This run uses the IHP SG13G2 PDK with a modified .lib file. The gates' delay, capacitance and power values were changed, so the results differ from those of the original IHP SG13G2. The other PDK files (.lef, .gds, wire RC) are unchanged.

## src/rtl/fd_pkg.sv

```systemverilog
// Shared types and default widths for the fetch-to-decode queue.
// Optional feature macro: FETCHQ_BYPASS_EN (see fetch_queue.sv).
package fd_pkg;

  localparam int unsigned FQ_DEPTH     = 4;
  localparam int unsigned FQ_WORD      = 64;
  localparam int unsigned FQ_INSTR_LEN = 32;

  typedef struct packed {
    logic [FQ_WORD-1:0]      pc;
    logic [FQ_INSTR_LEN-1:0] instr;
  } fetch_entry_t;

  typedef enum logic [1:0] {
    EMPTY,
    PARTIAL,
    FULL
  } fq_state_e;

endpackage

```

## src/rtl/fq_storage.sv

```systemverilog
// Entry storage for fetch_queue: DEPTH registers, one write port,
// one asynchronous read port. Data is never reset; validity lives in the pointers.
module fq_storage #(
  parameter int unsigned DEPTH   = 4,
  parameter type         entry_t = fd_pkg::fetch_entry_t
) (
  input  logic                     clk,
  input  logic                     we,
  input  logic [$clog2(DEPTH)-1:0] waddr,
  input  entry_t                   wdata,
  input  logic [$clog2(DEPTH)-1:0] raddr,
  output entry_t                   rdata
);

  entry_t mem [DEPTH];

  // Write the addressed entry on an accepted enqueue.
  always_ff @(posedge clk) begin
    if (we) mem[waddr] <= wdata;
  end

  assign rdata = mem[raddr];

endmodule

```

## src/rtl/fetch_queue.sv

```systemverilog
// Instruction buffer between fetch and decode: circular buffer of {pc, instr}
// with valid/ready handshakes, branch flush and an occupancy FSM.
// Optional macro FETCHQ_BYPASS_EN: an empty queue forwards the enqueue payload
// combinationally to the dequeue side (0-cycle latency).
module fetch_queue
  import fd_pkg::*;
#(
  parameter int unsigned DEPTH     = FQ_DEPTH,
  parameter int unsigned WORD      = FQ_WORD,
  parameter int unsigned INSTR_LEN = FQ_INSTR_LEN
) (
  input  logic                         clk,
  input  logic                         reset_n,
  input  logic                         flush,
  input  logic                         enq_valid,
  output logic                         enq_ready,
  input  logic [WORD-1:0]              enq_pc,
  input  logic [INSTR_LEN-1:0]         enq_instr,
  output logic                         deq_valid,
  input  logic                         deq_ready,
  output logic [WORD-1:0]              deq_pc,
  output logic [INSTR_LEN-1:0]         deq_instr,
  output logic [$clog2(DEPTH+1)-1:0]   count
);

  localparam int unsigned AW = $clog2(DEPTH);
  localparam int unsigned CW = $clog2(DEPTH + 1);
  localparam logic [AW:0]   PTR_ONE = (AW + 1)'(1);
  localparam logic [CW-1:0] CNT_ONE = CW'(1);
  localparam logic [CW-1:0] CNT_TOP = CW'(DEPTH - 1);

  typedef struct packed {
    logic [WORD-1:0]      pc;
    logic [INSTR_LEN-1:0] instr;
  } entry_t;

  fq_state_e   state, state_nx;
  logic [AW:0] wr_ptr, rd_ptr;
  logic        run;
  logic        empty, full, byp;
  logic        enq_fire, deq_fire, do_wr, do_rd;
  entry_t      wdata, head;

  assign empty = (state == EMPTY);
  assign full  = (state == FULL);

`ifdef FETCHQ_BYPASS_EN
  assign byp = empty && enq_valid && run && !flush;
`else
  assign byp = 1'b0;
`endif

  assign enq_ready = run && !full;
  assign deq_valid = !empty || byp;
  assign enq_fire  = enq_valid && enq_ready;
  assign deq_fire  = deq_valid && deq_ready;
  // A bypassed entry taken by decode this cycle is never written.
  assign do_wr     = enq_fire && !flush && !(byp && deq_ready);
  assign do_rd     = deq_fire && !empty && !flush;

  assign wdata = '{pc: enq_pc, instr: enq_instr};

  fq_storage #(
    .DEPTH   (DEPTH),
    .entry_t (entry_t)
  ) u_storage (
    .clk   (clk),
    .we    (do_wr),
    .waddr (wr_ptr[AW-1:0]),
    .wdata (wdata),
    .raddr (rd_ptr[AW-1:0]),
    .rdata (head)
  );

  // Head output: stored head, else bypass payload, else zero.
  always_comb begin
    deq_pc    = '0;
    deq_instr = '0;
    if (!empty) begin
      deq_pc    = head.pc;
      deq_instr = head.instr;
    end else if (byp) begin
      deq_pc    = enq_pc;
      deq_instr = enq_instr;
    end
  end

  // Occupancy next-state; flush overrides everything.
  always_comb begin
    state_nx = state;
    case (state)
      EMPTY:   if (do_wr) state_nx = PARTIAL;
      PARTIAL: begin
        if (do_wr && !do_rd && count == CNT_TOP)      state_nx = FULL;
        else if (do_rd && !do_wr && count == CNT_ONE) state_nx = EMPTY;
      end
      FULL:    if (do_rd) state_nx = PARTIAL;
      default: state_nx = EMPTY;
    endcase
    if (flush) state_nx = EMPTY;
  end

  // Pointers, occupancy counter, FSM state and the post-reset ready flag.
  always_ff @(posedge clk or negedge reset_n) begin
    if (!reset_n) begin
      state  <= EMPTY;
      wr_ptr <= '0;
      rd_ptr <= '0;
      count  <= '0;
      run    <= 1'b0;
    end else begin
      run   <= 1'b1;
      state <= state_nx;
      if (flush) begin
        wr_ptr <= '0;
        rd_ptr <= '0;
        count  <= '0;
      end else begin
        if (do_wr) wr_ptr <= wr_ptr + PTR_ONE;
        if (do_rd) rd_ptr <= rd_ptr + PTR_ONE;
        count <= count + {{(CW-1){1'b0}}, do_wr} - {{(CW-1){1'b0}}, do_rd};
      end
    end
  end

endmodule
```

## config.mk

```make
export PLATFORM = ihp-sg13g2
export DESIGN_NAME = fetch_queue
export DESIGN_NICKNAME = d
export VERILOG_FILES = /design/src/rtl/fd_pkg.sv /design/src/rtl/fq_storage.sv /design/src/rtl/fetch_queue.sv
export SDC_FILE = /design/constraint.sdc
export NUM_CORES = 1
export LEC_CHECK = 0
export BUFFER_PORTS_ARGS = -buffer_cell sg13g2_buf_2
export CAP_MARGIN = 20
export CORE_UTILIZATION = 55
export CTS_CLUSTER_SIZE = 4
export DETAILED_ROUTE_END_ITERATION = 12
export LIB_FILES = /design/modified/sg13g2_stdcell_typ_1p20V_25C.lib
export MAX_ROUTING_LAYER = Metal4
export PLACE_DENSITY = 0.75
export SETUP_SLACK_MARGIN = 0.4
export SYNTH_ARGS = -nofsm -noshare
export SYNTH_HDL_FRONTEND = slang
export SYNTH_SLANG_ARGS = --single-unit
```

## constraint.sdc

```tcl
create_clock -name clk -period 1.95 [get_ports clk]
set_input_delay 0.585 -clock clk [delete_from_list [all_inputs] [get_ports clk]]
set_output_delay 0.585 -clock clk [all_outputs]
set_load 0.1 [all_outputs]
```

## ihp-sg13g2_excerpts/config.mk

```make
# Excerpt of ihp-sg13g2/config.mk
# The design's config.mk overrides what is set with ?=.
export DONT_USE_CELLS += \
sg13g2_lgcp_1 \
sg13g2_sighold \
sg13g2_slgcp_1 \
sg13g2_dfrbp_2
export IO_PLACER_V ?= Metal2
export IO_PLACER_H ?= Metal3
export CORE_MARGIN ?= 17.5
export PLACE_DENSITY ?= 0.65
export MIN_ROUTING_LAYER    ?= Metal2
export MAX_ROUTING_LAYER    ?= Metal5
```

## ihp-sg13g2_excerpts/tech.lef

```lef
# Excerpt of ihp-sg13g2/lef/sg13g2_tech.lef
LAYER Metal1
  TYPE ROUTING ;
  DIRECTION HORIZONTAL ;
  PITCH 0.42 ;
  WIDTH 0.16 ;
END Metal1
LAYER Metal2
  TYPE ROUTING ;
  DIRECTION VERTICAL ;
  PITCH 0.48 ;
  WIDTH 0.20 ;
END Metal2
LAYER Metal3
  TYPE ROUTING ;
  DIRECTION HORIZONTAL ;
  PITCH 0.42 ;
  WIDTH 0.20 ;
END Metal3
LAYER Metal4
  TYPE ROUTING ;
  DIRECTION VERTICAL ;
  PITCH 0.48 ;
  WIDTH 0.20 ;
END Metal4
LAYER Metal5
  TYPE ROUTING ;
  DIRECTION HORIZONTAL ;
  PITCH 0.42 ;
  WIDTH 0.20 ;
END Metal5
# Excerpt of ihp-sg13g2/lef/sg13g2_stdcell.lef
SITE CoreSite
  CLASS CORE ;
  SIZE 0.48 BY 3.78 ;
END CoreSite
```

## ihp-sg13g2_excerpts/setRC.tcl

```tcl
# Excerpt of ihp-sg13g2/setRC.tcl
# Resistance in kohm and capacitance in pF, per um of wire. Final timing uses extracted values instead.
set_layer_rc -layer Metal2 -resistance 2.53519E-03 -capacitance 1.69121E-04
set_layer_rc -layer Metal3 -resistance 1.54329E-03 -capacitance 1.82832E-04
set_layer_rc -layer Metal4 -resistance 6.31424E-04 -capacitance 1.66454E-04
set_layer_rc -layer Metal5 -resistance 6.84051E-04 -capacitance 8.57431E-05
set_wire_rc -signal -resistance 2.07259E-03 -capacitance 1.73072E-04
set_wire_rc -clock -resistance 2.48603E-03 -capacitance 1.44812E-04
```

## ihp-sg13g2_excerpts/modified/cells.lib

```liberty
/* Modified .lib (not the original IHP SG13G2 values) */
/* An excerpt, not the whole library; the values are the modified ones that the flow read. Cells:
   for some kinds of gate, the type with the most total area after synthesis of run 1. It also
   covers part of the worst setup path after synthesis of run 1. Delay tables are given for some
   arcs of that path, cut to the rows and columns near its slews and loads. Further tables are
   examples, with their first few index points only. Everything else is left out. */
/* /design/modified/sg13g2_stdcell_typ_1p20V_25C.lib (modified) */
library (sg13g2_stdcell_typ_1p20V_25C) {
  delay_model : table_lookup;
  capacitive_load_unit (1,pf);
  leakage_power_unit : "1pW";
  time_unit : "1ns";
  voltage_unit : "1V";
  input_threshold_pct_fall : 50;
  input_threshold_pct_rise : 50;
  nom_voltage : 1.2;
  output_threshold_pct_fall : 50;
  output_threshold_pct_rise : 50;
  slew_lower_threshold_pct_fall : 20;
  slew_lower_threshold_pct_rise : 20;
  slew_upper_threshold_pct_fall : 80;
  slew_upper_threshold_pct_rise : 80;
  power_lut_template (POWER_7x7ds1) {
    variable_1 : input_transition_time;
    variable_2 : total_output_net_capacitance;
  }
  lu_table_template (TIMING_DELAY_7x7ds1) {
    variable_1 : input_net_transition;
    variable_2 : total_output_net_capacitance;
  }
  power_lut_template (passive_POWER_7x1ds1) {
    variable_1 : input_transition_time;
  }
  cell (sg13g2_a21oi_1) {
    area : 9.072;
    cell_leakage_power : 149.965;
    pin (Y) {
      direction : "output";
      function : "!((A1*A2)+B1)";
      timing () {
        related_pin : "A1";
        timing_sense : negative_unate;
        timing_type : combinational;
        cell_rise (TIMING_DELAY_7x7ds1) {
          index_1 ("0.0186, 0.0966");
          index_2 ("0.001, 0.0234");
          values ( \
            "0.050663, 0.192999", \
            "0.0784596, 0.228055" \
          );
        }
      }
    }
    pin (A1) {
      direction : "input";
      capacitance : 0.0037674;
      rise_capacitance : 0.0037324;
      fall_capacitance : 0.0038024;
    }
    pin (A2) {
      direction : "input";
      capacitance : 0.00381186;
      rise_capacitance : 0.00386977;
      fall_capacitance : 0.00375395;
    }
    pin (B1) {
      direction : "input";
      capacitance : 0.00359786;
      rise_capacitance : 0.003686;
      fall_capacitance : 0.00350974;
    }
  }
  cell (sg13g2_and2_1) {
    area : 9.072;
    cell_leakage_power : 116.969;
    pin (X) {
      direction : "output";
      function : "(A*B)";
      timing () {
        related_pin : "A";
        timing_sense : positive_unate;
        timing_type : combinational;
        cell_rise (TIMING_DELAY_7x7ds1) {
          index_1 ("0.6408, 1.263");
          index_2 ("0.039, 0.0648, 0.108");
          values ( \
            "0.442091, 0.542414, 0.710131", \
            "0.536983, 0.637602, 0.804796" \
          );
        }
      }
      internal_power () {
        related_pin : "B";
        rise_power (POWER_7x7ds1) {
          index_1 ("0.0186, 0.0966");
          index_2 ("0.001, 0.0234");
          values ( \
            "0.00794628, 0.00835555", \
            "0.00769558, 0.00806195" \
          );
        }
      }
    }
    pin (A) {
      direction : "input";
      capacitance : 0.0029748;
      rise_capacitance : 0.00297691;
      fall_capacitance : 0.00297267;
    }
    pin (B) {
      direction : "input";
      capacitance : 0.00296726;
      rise_capacitance : 0.00302971;
      fall_capacitance : 0.00290481;
    }
  }
  cell (sg13g2_buf_1) {
    area : 7.2576;
    pin (X) {
      direction : "output";
      function : "A";
      timing () {
        related_pin : "A";
        timing_sense : positive_unate;
        timing_type : combinational;
        cell_rise (TIMING_DELAY_7x7ds1) {
          index_1 ("0.0186, 0.0966");
          index_2 ("0.0648, 0.108, 0.18");
          values ( \
            "0.339304, 0.515924, 0.81029", \
            "0.389094, 0.565985, 0.860209" \
          );
        }
      }
    }
    pin (A) {
      direction : "input";
      capacitance : 0.00251236;
      rise_capacitance : 0.00254493;
      fall_capacitance : 0.0024798;
    }
  }
  cell (sg13g2_buf_16) {
    area : 45.36;
    cell_leakage_power : 1454.66;
    pin (X) {
      direction : "output";
      function : "A";
    }
    pin (A) {
      direction : "input";
      capacitance : 0.0189254;
      rise_capacitance : 0.0192427;
      fall_capacitance : 0.018608;
    }
  }
  cell (sg13g2_buf_4) {
    area : 14.5152;
    pin (X) {
      direction : "output";
      function : "A";
      timing () {
        related_pin : "A";
        timing_sense : positive_unate;
        timing_type : combinational;
        cell_rise (TIMING_DELAY_7x7ds1) {
          index_1 ("0.0186, 0.0966");
          index_2 ("0.001, 0.0936");
          values ( \
            "0.104168, 0.215314", \
            "0.165466, 0.27835" \
          );
        }
      }
    }
    pin (A) {
      direction : "input";
      capacitance : 0.00410939;
      rise_capacitance : 0.00428371;
      fall_capacitance : 0.00393507;
    }
  }
  cell (sg13g2_dfrbpq_1) {
    area : 48.9888;
    cell_leakage_power : 418.623;
    pin (Q) {
      direction : "output";
      function : "IQ";
      timing () {
        related_pin : "CLK";
        timing_sense : non_unate;
        timing_type : rising_edge;
        cell_rise (TIMING_DELAY_7x7ds1) {
          index_1 ("0.0186, 0.0966");
          index_2 ("0.001, 0.0234");
          values ( \
            "0.156312, 0.221556", \
            "0.193883, 0.259702" \
          );
        }
      }
    }
    pin (CLK) {
      direction : "input";
      capacitance : 0.00301895;
      rise_capacitance : 0.00323659;
      fall_capacitance : 0.00276504;
      internal_power () {
        rise_power (passive_POWER_7x1ds1) {
          index_1 ("0.0186, 0.0966");
          values ( \
            "0.0107154, 0.0103407" \
          );
        }
      }
    }
    pin (D) {
      direction : "input";
      capacitance : 0.00154739;
      rise_capacitance : 0.00153639;
      fall_capacitance : 0.00155839;
    }
    pin (RESET_B) {
      direction : "input";
      capacitance : 0.00554446;
      rise_capacitance : 0.00555528;
      fall_capacitance : 0.00553543;
    }
    ff (IQ,IQN) {
      clear : "RESET_B'";
      clocked_on : "CLK";
      next_state : "D";
    }
  }
  cell (sg13g2_inv_1) {
    area : 5.4432;
    cell_leakage_power : 81.9042;
    pin (Y) {
      direction : "output";
      function : "!(A)";
      timing () {
        related_pin : "A";
        timing_sense : negative_unate;
        timing_type : combinational;
        cell_rise (TIMING_DELAY_7x7ds1) {
          index_1 ("0.0186, 0.0966, 0.174");
          index_2 ("0.001, 0.0234, 0.039");
          values ( \
            "0.0176856, 0.0730113, 0.110198", \
            "0.0342567, 0.109546, 0.148214", \
            "0.042535, 0.138486, 0.181664" \
          );
        }
      }
    }
    pin (A) {
      direction : "input";
      capacitance : 0.00289612;
      rise_capacitance : 0.00294839;
      fall_capacitance : 0.00284387;
    }
  }
  cell (sg13g2_mux2_1) {
    area : 18.144;
    cell_leakage_power : 347.338;
    pin (X) {
      direction : "output";
      function : "(!S*A0)+(S*A1)";
      timing () {
        related_pin : "A0";
        timing_sense : positive_unate;
        timing_type : combinational;
        cell_rise (TIMING_DELAY_7x7ds1) {
          index_1 ("0.0186, 0.0966, 0.174");
          index_2 ("0.001, 0.0234");
          values ( \
            "0.0645429, 0.122237", \
            "0.0935559, 0.151521", \
            "0.113299, 0.171994" \
          );
        }
      }
      internal_power () {
        related_pin : "S";
        rise_power (POWER_7x7ds1) {
          index_1 ("0.0186, 0.0966, 0.174");
          index_2 ("0.001, 0.0234, 0.039");
          values ( \
            "0.00943984, 0.00983566, 0.00986426", \
            "0.00934485, 0.0097206, 0.00978134", \
            "0.0093124, 0.00961452, 0.00967858" \
          );
        }
      }
    }
    pin (A0) {
      direction : "input";
      capacitance : 0.00300299;
      rise_capacitance : 0.00304885;
      fall_capacitance : 0.00295713;
    }
    pin (A1) {
      direction : "input";
      capacitance : 0.00311538;
      rise_capacitance : 0.00316105;
      fall_capacitance : 0.00306971;
    }
    pin (S) {
      direction : "input";
      capacitance : 0.00545433;
      rise_capacitance : 0.00550432;
      fall_capacitance : 0.00540435;
    }
  }
  cell (sg13g2_nand2_1) {
    area : 7.2576;
    cell_leakage_power : 117.806;
    pin (Y) {
      direction : "output";
      function : "!(A*B)";
      timing () {
        related_pin : "A";
        timing_sense : negative_unate;
        timing_type : combinational;
        cell_rise (TIMING_DELAY_7x7ds1) {
          index_1 ("0.0186, 0.0966, 0.174");
          index_2 ("0.001, 0.0234");
          values ( \
            "0.0338498, 0.129422", \
            "0.0651213, 0.192974", \
            "0.0807272, 0.243329" \
          );
        }
      }
    }
    pin (A) {
      direction : "input";
      capacitance : 0.00256848;
      rise_capacitance : 0.0026056;
      fall_capacitance : 0.00253136;
    }
    pin (B) {
      direction : "input";
      capacitance : 0.00265053;
      rise_capacitance : 0.00275547;
      fall_capacitance : 0.00254558;
    }
  }
  cell (sg13g2_nor2_1) {
    area : 7.2576;
    cell_leakage_power : 77.1189;
    pin (Y) {
      direction : "output";
      function : "!(A+B)";
      timing () {
        related_pin : "A";
        timing_sense : negative_unate;
        timing_type : combinational;
        cell_fall (TIMING_DELAY_7x7ds1) {
          index_1 ("0.0186, 0.0966");
          index_2 ("0.001, 0.0234");
          values ( \
            "0.0246441, 0.0751263", \
            "0.050408, 0.120782" \
          );
        }
      }
    }
    pin (A) {
      direction : "input";
      capacitance : 0.00258458;
      rise_capacitance : 0.00256035;
      fall_capacitance : 0.0026088;
    }
    pin (B) {
      direction : "input";
      capacitance : 0.0024812;
      rise_capacitance : 0.00254385;
      fall_capacitance : 0.00241854;
    }
  }
  cell (sg13g2_o21ai_1) {
    area : 9.072;
    cell_leakage_power : 168.431;
    pin (Y) {
      direction : "output";
      function : "!((A1+A2)*B1)";
      timing () {
        related_pin : "A1";
        timing_sense : negative_unate;
        timing_type : combinational;
        cell_rise (TIMING_DELAY_7x7ds1) {
          index_1 ("0.0186, 0.0966");
          index_2 ("0.001, 0.0234");
          values ( \
            "0.0815466, 0.272825", \
            "0.116325, 0.312359" \
          );
        }
      }
    }
    pin (A1) {
      direction : "input";
      capacitance : 0.0030344;
      rise_capacitance : 0.00311776;
      fall_capacitance : 0.00295103;
    }
    pin (A2) {
      direction : "input";
      capacitance : 0.00300654;
      rise_capacitance : 0.00317479;
      fall_capacitance : 0.00283829;
    }
    pin (B1) {
      direction : "input";
      capacitance : 0.00288867;
      rise_capacitance : 0.00296966;
      fall_capacitance : 0.00280768;
    }
  }
  cell (sg13g2_or3_1) {
    area : 12.7008;
    cell_leakage_power : 104.854;
    pin (X) {
      direction : "output";
      function : "(A+B+C)";
      timing () {
        related_pin : "A";
        timing_sense : positive_unate;
        timing_type : combinational;
        cell_rise (TIMING_DELAY_7x7ds1) {
          index_1 ("0.0186, 0.0966");
          index_2 ("0.001, 0.0234, 0.039");
          values ( \
            "0.0561641, 0.115011, 0.153039", \
            "0.0917345, 0.150925, 0.188918" \
          );
        }
      }
    }
    pin (A) {
      direction : "input";
      capacitance : 0.00282771;
      rise_capacitance : 0.00283924;
      fall_capacitance : 0.00281619;
    }
    pin (B) {
      direction : "input";
      capacitance : 0.00275512;
      rise_capacitance : 0.00279517;
      fall_capacitance : 0.00271506;
    }
    pin (C) {
      direction : "input";
      capacitance : 0.00261936;
      rise_capacitance : 0.00272434;
      fall_capacitance : 0.00251439;
    }
  }
  cell (sg13g2_tiehi) {
    area : 7.2576;
    cell_leakage_power : 95.2284;
    pin (L_HI) {
      direction : "output";
      function : "1";
    }
  }
  cell (sg13g2_xnor2_1) {
    area : 14.5152;
    cell_leakage_power : 229.825;
    pin (Y) {
      direction : "output";
      function : "!(A^B)";
      timing () {
        related_pin : "A";
        timing_sense : non_unate;
        timing_type : combinational;
        cell_rise (TIMING_DELAY_7x7ds1) {
          index_1 ("0.0186, 0.0966");
          index_2 ("0.001, 0.0234");
          values ( \
            "0.0745227, 0.255389", \
            "0.112255, 0.299459" \
          );
        }
      }
    }
    pin (A) {
      direction : "input";
      capacitance : 0.00494718;
      rise_capacitance : 0.00497638;
      fall_capacitance : 0.00491797;
    }
    pin (B) {
      direction : "input";
      capacitance : 0.00447771;
      rise_capacitance : 0.00449646;
      fall_capacitance : 0.00445897;
    }
  }
}
```

The following results are with the modified .lib, not the original.
After elaboration in Yosys (flattened, before gate mapping) --
Memories as Yosys holds them, arrays and structs flattened. Cells that the tools add are included.
Storage, ports and cells: bits in registers 12, memories kept 1, RAM bits 384, input bits 101, output and inout bits 101
Operators by class: muxes and demuxes 15, eq/ne operators 7, reduce and logical (&&, ||, !) cells 19, $add $sub $neg 4
Memory list:
- u_storage.mem | depth 4, bits a word 96, rd ports 1, clocked after memory_dff 0, wr ports 1, RTL line fq_storage.sv:15 | entry_t mem [DEPTH];
Operators with widths (count):
- $mux 64 | 1
- $mux 32 | 1
- $mux 3 | 5
- $logic_and 1x1->1 | 10
- $mux 2 | 5
- $add 3x1->3 const B | 2
- $ne 3x2->1 const B | 2
- $pmux 2 s3 | 1
- $logic_not 1->1 | 5
- $ne 4x4->1 const B | 1
- $reduce_bool 2->1 | 2
- $add 3x1->3 | 1
- $eq 3x1->1 const B | 1
- $eq 3x2->1 const B | 1
- $reduce_and 3->1 | 1
- $sub 3x1->3 | 1
- $eq 2x1->1 const B | 1
- $eq 2x2->1 const B | 1
- $logic_not 2->1 | 1
- $mux 1 | 2

Logic depth before layout (Yosys ltp) --
Gate-level depths: netlist of run 1.
depth in word-level cells 12, mapped depth 9, depth with buffers taken out 5

Cells and area by module --
Synthesis of run 1 repeated with hierarchy kept, for this count alone.
Unflattened totals: cell total of the unflattened synthesis 1108, area, all modules 32664.6 um^2
Modules (own cells, without submodules):
- fq_storage | seq. area each 18811.7 um^2, times used 1, cells each 937, area each 30572.6 um^2
- fetch_queue | seq. area each 489.9 um^2, times used 1, cells each 171, area each 2092.0 um^2

Worst setup path after synthesis of run 1 --
OpenSTA, ideal clock, no wires.
path type register -> output, start register state[0], end output deq_pc[54], buffers on the path 2, cell stages (with the launch flop) 6, required time 1365 ps, slack -389 ps, arrival 1754 ps, path through dfrbpq_1 > buf_4 > nor2_1 > inv_1 > buf_1 > and2_1
On the way: cells in the longest elaborated chain, start to end 2
Ends and longest elaborated chain:
- from (decl) | RTL line fetch_queue.sv:37 | fq_state_e state, state_nx;
- from (signal assigned) | RTL line fetch_queue.sv:113 | state <= state_nx;
- $logic_not 2->1 | RTL line fetch_queue.sv:44 | assign empty = (state == EMPTY);
- $mux 64 | RTL line fetch_queue.sv:79 | if (!empty) begin
- to (decl) | RTL line fetch_queue.sv:21 | output logic [WORD-1:0] deq_pc,
No other way between the ends.

Final worst setup path of run 1 --
start register rd_ptr[0], end output deq_pc[10]
On the way: cells in the longest elaborated chain, start to end 2
Ends and longest elaborated chain:
- from (decl) | RTL line fetch_queue.sv:38 | logic [AW:0] wr_ptr, rd_ptr;
- from (signal assigned) | RTL line fetch_queue.sv:120 | if (do_rd) rd_ptr <= rd_ptr + PTR_ONE;
- $mem_v2 4x96
- $mux 64 | RTL line fetch_queue.sv:79
No other way between the ends.

Use of the excerpt's cells after synthesis of run 1 --
Cells by type:
- dfrbpq_1 | count 394, area 19301.6 um^2
- mux2_1 | count 384, area 6967.3 um^2
- and2_1 | count 97, area 880.0 um^2
- buf_16 | count 12, area 544.3 um^2
- buf_4 | count 22, area 319.3 um^2
- buf_1 | count 14, area 101.6 um^2
- nor2_1 | count 10, area 72.6 um^2
- xnor2_1 | count 4, area 58.1 um^2
- o21ai_1 | count 6, area 54.4 um^2
- nand2_1 | count 7, area 50.8 um^2
- or3_1 | count 2, area 25.4 um^2
- a21oi_1 | count 2, area 18.1 um^2
- inv_1 | count 3, area 16.3 um^2
- tiehi | count 1, area 7.3 um^2
- other types (17) | count 155, area 4467.0 um^2
- all cells | count 1113, area 32884.1 um^2

Worst setup path after synthesis of run 1, arc by arc --
OpenSTA, ideal clock, no wires.
Launch: path type register -> output, launch clock arrival 0.0000 ns
Arc by arc:
- dfrbpq_1 | timing arc CLK to Q, edge in and out rise to rise, slew at the input 0.0000 ns, load 0.0043 pF, cell delay 0.1569 ns, output arrival 0.1569 ns
- buf_4 | timing arc A to X, edge in and out rise to rise, slew at the input 0.0298 ns, load 0.0216 pF, cell delay 0.1378 ns, output arrival 0.2946 ns
- nor2_1 | timing arc A to Y, edge in and out rise to fall, slew at the input 0.0575 ns, load 0.0068 pF, cell delay 0.0530 ns, output arrival 0.3477 ns
- inv_1 | timing arc A to Y, edge in and out fall to rise, slew at the input 0.0380 ns, load 0.0210 pF, cell delay 0.0756 ns, output arrival 0.4233 ns
- buf_1 | timing arc A to X, edge in and out rise to rise, slew at the input 0.0807 ns, load 0.1268 pF, cell delay 0.6326 ns, output arrival 1.0559 ns
- and2_1 | timing arc A to X, edge in and out rise to rise, slew at the input 0.7659 ns, load 0.1000 pF, cell delay 0.6981 ns, output arrival 1.7540 ns
End of the path: arrival 1.7540 ns, required time 1.3650 ns, slack -0.3890 ns

The following results are with the modified .lib, not the original.
==> impl_results.md, run 1 <==
* Outcome: finished, violations left
* Failing checks: max-fanout violations, negative setup slack
* Remaining antenna violation count at 0
* FF+latch count, synth at 394
* Most common library cells after synthesis: 394 x dfrbpq_1, 384 x mux2_1, 97 x and2_1
* Gr busiest metal: Metal2
* Static leakage at 1517 nW
* HPWL Detailed at 44370 µm
* CTS Root Cell: buf_8
* Pre-antenna DRT Iters at 5
* Tap cells at 0
* Crit start category: flop
* Finished Layout Cells at 1927
* Slew HR at 0.8383
* Io pins at 202
* Routed wire per std cell at 39.42 µm
* Via count at 11.88k
* PwrDens at 637.9 mW/mm²
* Critical path type: flop to output port
* Min-Delay Path Class: input port to asynchronous set/reset pin
* Final setup viols at 97
* Worst-skew pair later-pin latency at 0.69 ns
* Fin Hold WS at 0.1229 ns
* Actual slew at the worst max-slew pin at 0.4056 ns
* Post-route worst setup slack at -0.5980 ns
* Metal4 Resource Use GR at 0.004687
* Hold_buf cts at 0
* Syn_area_per_cell at 29.55 µm²
* Number of global-route vias before repair at 13.08k
* Yosys top cell by area: dfrbpq_1
* Vias/cell at 6.166
* Rows at 64
* Mapped Cells at 1113
* Global-route wire length before repair at 111300 µm
* Worst-path clk slew at 0.04 ns
* Final Skew at 0.01819 ns
* Global Route Usage Sum at 0.1736
* ANT cells at 0
* Netlist Area Pre-Place at 0.03288 mm²
* Drt total wl at 75970 µm
* Remaining DRCs at 0
* RSZ-0062 raised after global routing: yes
* Max-cap violations at 0
* Min cycle time layout at 2.548 ns
* CTS tree: done
* Post-synthesis sequential area ratio at 0.5870
* Final period utilization at 1.307
* Placed instance area at 0.04197 mm²
* Overflow after GRT at 0
* Max-fanout violation count at 1
* Clock buffer depth at 3
* Syn. warnings at 1
* Hold violation count in the final report at 0
* Metal3 Usage GRT at 0.1739
* Placed Instances at 1758
* Total CTS buffers at 116
* Max Clock Freq at 392.5 MHz
* Setup crit end kind: output port
* Metal2 Resource Use GR at 0.3422
* Crit path DAT at 1.96 ns
* Critical-path maximum fanout at 7
* CTS Sinks at 394
* Nets at 2016
* Layout cell share with drive strength beyond 1 at 0.3093
* Most common cell in the netlist: dfrbpq_1
* Worst endpoint required time at 1.36 ns
* Final instance area at 0.05088 mm²
* Final RePlAce weighted congestion at 0.6241
* Max rail drop VDD at 5899 µV
* H-tree levels at 4
* Starting Density at 0.5575
* Die Ht at 279.5 µm
* Synth top area cells: dfrbpq_1 59%, mux2_1 21%, mux4_1 11%
* Overall power at 32.45 mW
* Die Area at 0.07813 mm²
* Pre-CTS WS at -0.05592 ns
* Initial antenna violation count at 0
* Pin count of the biggest net entering global routing at 17
* Distinct cells, synth at 31
* Core footprint at 0.05899 mm²
* DR iter-0 viols at 780
* Pins Over Slew Limit at 0
* Area growth syn-to-layout at 54.71%
* Die X at 279.5 µm
* Ys flop type: dfrbpq_1
* Area share of the leading cell type in the synthesized netlist at 0.5870
* IO Port Bufs at 201
## worst max-delay path, cell delays in order (launching register included)
cell and delay (ns):
dfrbpq_2 0.30, buf_8 0.23, buf_8 0.19, mux4_1 0.23
and2_2 0.18, buf_16 0.16
## final timing paths
kind | start | endpoint | depth (start not counted) | slack (ns)
hold reg to reg | u_storage.mem[1][31] | u_storage.mem[1][31] | 1 | 0.30
setup / recovery | rd_ptr[0] | deq_pc[10] | 5 | -0.60
hold / removal | reset_n | count[1] | 1 | 0.12
max in group asynchronous | reset_n | count[0] | 2 | 1.35
min in group clk | enq_pc[13] | u_storage.mem[0][45] | 2 | 0.15
setup reg to reg | state[0] | u_storage.mem[1][37] | 10 | 0.01
## through the flow
| step | util | TNS [ns] |
|---|---|---|
| 3_3_place_gp | 0.7116 | -0.8881 |
| 2_1_floorplan | - | 0 |
| 5_1_grt | 0.8625 | -63.42 |
| 3_5_place_dp | 0.7116 | -1.833 |
| 4_1_cts | 0.8528 | -52.06 |
| 6_report | 0.8625 | -49.98 |
## cell usage in the layout, fill, tap and decap left out
cell type,n
buf_8,49
mux2_1,384
buf_16,305
nand3_1,4
nand2_1,5
nor2_1,8
a221oi_1,1
or3_1,2
a21oi_1,2
mux4_1,96
and2_2,96
o21ai_1,6
nor2b_2,3
buf_1,29
nand2_2,4
tiehi,385
xor2_1,3
nor3_1,2
inv_2,1
and2_1,1
inv_8,1
nor2_2,2
dfrbpq_2,7
and3_1,1
nand2b_2,1
inv_1,2
nor2b_1,4
nor4_1,2
nand2b_1,1
dfrbpq_1,387
nor3_2,1
a22oi_1,1
xnor2_1,4
nand4_1,1
buf_2,106
buf_4,20
## layout make-up
class / count / area [µm²]
Clock buffer: 129 / 5830
Clock inverter: 1 / 7.258
Fill cell: 1395 / 8114
Inverter: 3 / 29.03
Multi-Input combinational cell: 635 / 12280
Sequential cell: 394 / 19310
Tie cell: 385 / 2794
Timing Repair Buffer: 380 / 10620
## kinds of logic after synthesis
| kind of cell | synth area share |
|---|---|
| multiplexers | 0.3231 |
| flip-flops | 0.5870 |
| AND/OR/NAND/NOR | 0.03835 |
| buffers and inverters | 0.04530 |
| AO/OA/AOI/OAI | 0.002978 |
| XOR/XNOR | 0.003090 |
| other | 0.0002207 |
## routing by layer
layer / routed length, µm / vias up
Metal1: - / 5769
Metal2: 44540 / 5816
Metal3: 29030 / 297
Metal4: 2399 / 0
Metal5: 0 / -
## repair_timing
item,CTS,global route
resized for setup,173,46
gates cloned,0,0
pin swaps,20,12
setup endpoints to repair,268,490
setup buffers,26,13
## power by group
| group | switching (mW) | internal [mW] | total, mW |
|---|---|---|---|
| clock network | 3.75 | 10.5 | 14.3 |
| logic | 2.25 | 2.98 | 5.23 |
| registers | 0.621 | 12.3 | 12.9 |
## flip-flops by register name, indices dropped and copies added, names as in the netlist
name           count
count              3
u_storage.mem    384
rd_ptr             2
run                1
state              2
wr_ptr             2
Note: power is estimated with default switching activity, not from simulation.
==> inputs of run 2 (changes only) <==
--- a/config.mk
+++ b/config.mk
@@ -14,6 +14,7 @@
 export MAX_ROUTING_LAYER = Metal4
 export PLACE_DENSITY = 0.75
 export SETUP_SLACK_MARGIN = 0.4
+export SKIP_LAST_GASP = 1
 export SYNTH_ARGS = -nofsm -noshare
 export SYNTH_HDL_FRONTEND = slang
 export SYNTH_SLANG_ARGS = --single-unit
The following results are with the modified .lib, not the original.
==> run 2 against run 1 <==
The flow still finishes with violations (max-fanout violations, negative setup slack). Cell count up 0.26%. Sequential power barely moved. Die area stayed put. Fmax barely moved. Sequential share of layout area decreased by 0.13 points. Clock skew shrank 0.0065 ns. Largest power group unchanged.
==> impl_results.md, run 2 (synthesis gave the netlist of run 1 again) <==
* Total CTS buffers at 116
* Final instance area at 0.05105 mm²
* Actual slew at the worst max-slew pin at 0.4039 ns
* Final RePlAce weighted congestion at 0.6241
* Max-fanout violation count at 1
* Pins Over Slew Limit at 0
* H-tree levels at 4
* Setup crit end kind: output port
* Pin count of the biggest net entering global routing at 17
* Initial antenna violation count at 0
* Die Area at 0.07813 mm²
* Global-route wire length before repair at 106200 µm
* Most frequent cells in the layout: 387 x dfrbpq_1, 385 x tiehi, 384 x mux2_1
* Nets at 2021
* Hold violation count in the final report at 0
* Max Clock Freq at 392.8 MHz
* Final Skew at 0.01168 ns
* RSZ-0062 raised after global routing: yes
* Slew HR at 0.8389
* Worst endpoint required time at 1.36 ns
* Die Ht at 279.5 µm
* HPWL Detailed at 44370 µm
* Die X at 279.5 µm
* Outcome: finished, violations left
* Overflow after GRT at 0
* Vias/cell at 6.127
* Min-Delay Path Class: input port to asynchronous set/reset pin
* Pre-antenna DRT Iters at 5
* Max-cap violations at 0
* Max rail drop VDD at 8310 µV
* Clock buffer depth at 3
* Crit path DAT at 1.96 ns
* Failing checks: max-fanout violations, negative setup slack
* Tap cells at 0
* Commonest non-fill, non-tap cell in the layout: dfrbpq_1
* Rows at 64
* Critical-path maximum fanout at 8
* Routed wire per std cell at 38.40 µm
* Remaining DRCs at 0
* Remaining antenna violation count at 0
* Io pins at 202
* Overall power at 32.43 mW
* CTS Root Cell: buf_8
* Area growth syn-to-layout at 55.25%
* Drt total wl at 74190 µm
* Critical path type: flop to output port
* Layout cell share with drive strength beyond 1 at 0.3085
* Largest register FFs at 384
* Fin Hold WS at 0.1282 ns
* Most flops, register: u_storage.mem
* Crit start category: flop
* Placed instance area at 0.04197 mm²
* Number of global-route vias before repair at 12.88k
* DR iter-0 viols at 729
* Worst-skew pair later-pin latency at 0.68 ns
* Worst-path clk slew at 0.03 ns
* Hold_buf cts at 0
* Global Route Usage Sum at 0.1649
* Final period utilization at 1.305
* Final setup viols at 442
* Static leakage at 1498 nW
* Starting Density at 0.5575
* CTS tree: done
* Core footprint at 0.05899 mm²
* Biggest regs: u_storage.mem x384, count x3
* Setup Total Neg Slack at -65.08 ns
* Via count at 11.84k
* Min cycle time layout at 2.546 ns
* IO Port Bufs at 201
* CTS Sinks at 394
* Post-route worst setup slack at -0.5957 ns
* PwrDens at 635.3 mW/mm²
* ANT cells at 0
run 2: cell count changes in the layout (fill, tap and decap cells not counted), sizes merged:
| cell | before | now |
|---|---|---|
| buf | 509 | 514 |
run 2: area by class of cell:
type,count,area [µm²]
inverter,3,29.03
clock buffer,129,5830
multi-input combinational,635,12280
sequential,394,19310
tie,385,2794
clock inverter,1,7.258
timing repair buffer,385,10800
fill,1394,7936
run 2: stage by stage:
stage / util / cells / setup slack [ns]
2_1_floorplan: - / 1497 / 0.2375
3_3_place_gp: 0.7116 / 1758 / -0.02950
3_5_place_dp: 0.7116 / 1758 / -0.05592
4_1_cts: 0.8486 / 1914 / -0.6080
5_1_grt: 0.8655 / 1932 / -0.6941
6_report: 0.8655 / 1932 / -0.5957
run 2: critical path, cell delays in order, from the launching register on:
cell and delay [ns]:
dfrbpq_2 0.31, buf_16 0.23, buf_16 0.16, mux4_1 0.23
and2_2 0.18, buf_16 0.16
run 2: per-layer routing:
| metal | wire [µm] | global-route usage |
|---|---|---|
| Metal3 | 28360 | 0.1688 |
| Metal2 | 43730 | 0.3207 |
| Metal5 | 0 | - |
| Metal4 | 2093 | 0.004081 |
run 2: where the power goes:
group	total [mW]	switching, mW	internal (mW)
Sequential	12.9	0.613	12.3
Combinational	5.25	2.23	3.02
Clock	14.2	3.71	10.5
Total	32.4	6.56	25.9
run 2: final timing paths:
| kind | start | endpoint | slack (ns) | cells past startpoint |
|---|---|---|---|---|
| setup reg to reg | state[1] | u_storage.mem[2][71] | -0.10 | 12 |
| setup / recovery | rd_ptr[0] | deq_pc[51] | -0.60 | 5 |
| hold / removal | reset_n | count[1] | 0.13 | 1 |
| min in group clk | enq_pc[33] | u_storage.mem[0][65] | 0.14 | 2 |
| max in group asynchronous | reset_n | rd_ptr[1] | 1.32 | 2 |
| hold reg to reg | u_storage.mem[1][31] | u_storage.mem[1][31] | 0.30 | 1 |
run 2: repair_timing:
| item | 4_1_cts | 5_1_grt |
|---|---|---|
| gates resized for setup | 152 | 74 |
| setup endpoints to repair | 268 | 490 |
| setup buffers | 26 | 18 |
| pin swaps | 18 | 17 |
==> inputs of run 3 (changes only) <==
--- a/config.mk
+++ b/config.mk
@@ -11,7 +11,6 @@
 export CTS_CLUSTER_SIZE = 4
 export DETAILED_ROUTE_END_ITERATION = 12
 export LIB_FILES = /design/modified/sg13g2_stdcell_typ_1p20V_25C.lib
-export MAX_ROUTING_LAYER = Metal4
 export PLACE_DENSITY = 0.75
 export SETUP_SLACK_MARGIN = 0.4
 export SKIP_LAST_GASP = 1
The following results are with the modified .lib, not the original.
==> run 3 against run 2 <==
The run still ends with max-fanout violations, negative setup slack unresolved. Design area up 0.27%. Fmax down 0.20%. Sequential share of layout area down 0.10 points. Core utilization up 0.23 points. Power up 0.45%. Register-to-register slack worse by 0.05 ns. Flip-flop and latch count unchanged. Combinational power up 1%. Highest routed layer is now Metal5.
==> impl_results.md, run 3 (synthesis gave the netlist of run 1 again) <==
* Crit path DAT at 1.97 ns
* Critical-path maximum fanout at 8
* Routed wire per std cell at 40.89 µm
* Vias/cell at 6.331
* Number of global-route vias before repair at 12.83k
* Finished Layout Cells at 1933
* Remaining antenna violation count at 0
* Setup crit end kind: output port
* Clock buffer depth at 3
* Setup Total Neg Slack at -73.29 ns
* Most frequent cells in the layout: 387 x dfrbpq_1, 385 x tiehi, 384 x mux2_1
* Critical path type: flop to output port
* Max-cap violations at 0
* FF+latch area at 0.01931 mm²
* Layout cell share with drive strength beyond 1 at 0.3094
* Flop-to-flop setup slack at -0.15 ns
* Sw Pwr at 6.698 mW
* Cell Int Power at 25.88 mW
* DR iter-0 viols at 794
* Largest register FFs at 384
* Failing checks: max-fanout violations, negative setup slack
* Seq pwr share at 0.398
* Min-Delay Path Class: input port to asynchronous set/reset pin
* Fill cells at 1347
* Total CTS buffers at 116
* HPWL Detailed at 44370 µm
* Worst endpoint required time at 1.36 ns
* Biggest regs: u_storage.mem x384, count x3
* Max Clock Freq at 392.0 MHz
* Static leakage at 1500 nW
* CTS Sinks at 394
* Hold_buf cts at 0
* Final Skew at 0.01918 ns
* Hold violation count in the final report at 0
* RSZ-0062 raised after global routing: yes
* Max rail drop VDD at 12790 µV
* Commonest non-fill, non-tap cell in the layout: dfrbpq_1
* Most flops, register: u_storage.mem
* Pin count of the biggest net entering global routing at 17
* Final period utilization at 1.308
* H-tree levels at 4
* Pins Over Slew Limit at 0
* Comb pwr share at 0.163
* Worst-skew pair later-pin latency at 0.69 ns
* Remaining DRCs at 0
* Clock share of power at 0.439
* Footprint of the multi-input gates at 0.01228 mm²
* Crit path cell chain: buf_16 -> buf_16 -> mux4_1 -> and2_2 -> buf_16
* Critical path's largest stage delay at 0.30 ns
* Min cycle time layout at 2.551 ns
* IO Port Bufs at 201
* Crit start category: flop
* ANT cells at 0
* CTS Root Cell: buf_8
* Outcome: finished, violations left
* Drt total wl at 79040 µm
* Placed Instances at 1758
* Max-fanout violation count at 1
* Actual slew at the worst max-slew pin at 0.4071 ns
* Final RePlAce weighted congestion at 0.5024
* Area growth syn-to-layout at 55.67%
* Rows at 64
* Worst-path clk slew at 0.03 ns
* Core footprint at 0.05899 mm²
* Global-route wire length before repair at 105700 µm
* Final setup viols at 469
* PwrDens at 636.5 mW/mm²
* Sw Share at 0.2056
* Pre-antenna DRT Iters at 5
* Worst path slowest cell: dfrbpq_2
* Tap cells at 0
* CP most frequent cell: buf_16
* Initial antenna violation count at 0
* Overall power at 32.58 mW
* Post-route worst setup slack at -0.6009 ns
* Via count at 12.24k
* Die Area at 0.07813 mm²
* Overflow after GRT at 0
* Global Route Usage Sum at 0.1195
* Die Ht at 279.5 µm
* Nets at 2022
* Die X at 279.5 µm
* Starting Density at 0.5575
* Io pins at 202
* Slew HR at 0.8377
* CTS tree: done
-- run 3: worst max-delay path: cells and delay by family (launching register included) --
kind	cells	cell delay (ns)
buffers and inverters	3	0.55
flip-flops	1	0.30
multiplexers	1	0.23
AND/OR/NAND/NOR	1	0.19
-- run 3: cell type report --
type | instances | share of cell area
inverter | 3 | 0.0005671
sequential | 394 | 0.3773
tie | 385 | 0.05458
clock inverter | 1 | 0.0001418
timing repair buffer | 386 | 0.2137
multi-input combinational | 635 | 0.2399
clock buffer | 129 | 0.1139
-- run 3: path summary, 6_finish.rpt --
kind / startpoint / to / cells past startpoint
max: rd_ptr[0] / deq_pc[51] / 5
min: reset_n / count[1] / 1
max reg2reg: state[1] / u_storage.mem[1][32] / 11
min reg2reg: u_storage.mem[0][41] / u_storage.mem[0][41] / 1
max in group asynchronous: reset_n / wr_ptr[0] / 2
min in group clk: enq_instr[17] / u_storage.mem[1][17] / 2
-- run 3: routing by layer --
metal,part of all wire,global-route usage,wire [µm]
Metal2,0.58,0.3198,46220
Metal5,0.00035,0,28
Metal4,0.039,0.005459,3079
Metal3,0.38,0.1683,29710
-- run 3: what timing repair did --
action	4_1_cts	5_1_grt
setup buffers	26	19
pin swaps	18	17
resized for setup	152	83
setup endpoints to repair	268	490
-- run 3: power by group through the flow --
stage / registers (mW) / logic (mW) / clock network, mW
6_report: 13.0 / 5.30 / 14.3
3_3_place_gp: 12.9 / 4.72 / 0
4_1_cts: 12.9 / 5.07 / 14.2
2_1_floorplan: 12.8 / 2.98 / 0
3_5_place_dp: 13.0 / 4.78 / 0
5_1_grt: 13.1 / 5.49 / 14.6
-- run 3: metrics by stage --
stage               utilization  worst slack, ns  hold slack [ns]  cell area (µm²)
floorplan                     -           0.2375           0.2817            36640
global placement         0.7116         -0.02950           0.2903            41970
detailed placement       0.7116         -0.05592           0.2915            41970
CTS                      0.8486          -0.6080          0.06640            50060
global route             0.8678          -0.7064          0.05172            51190
finish                   0.8678          -0.6009           0.1384            51190
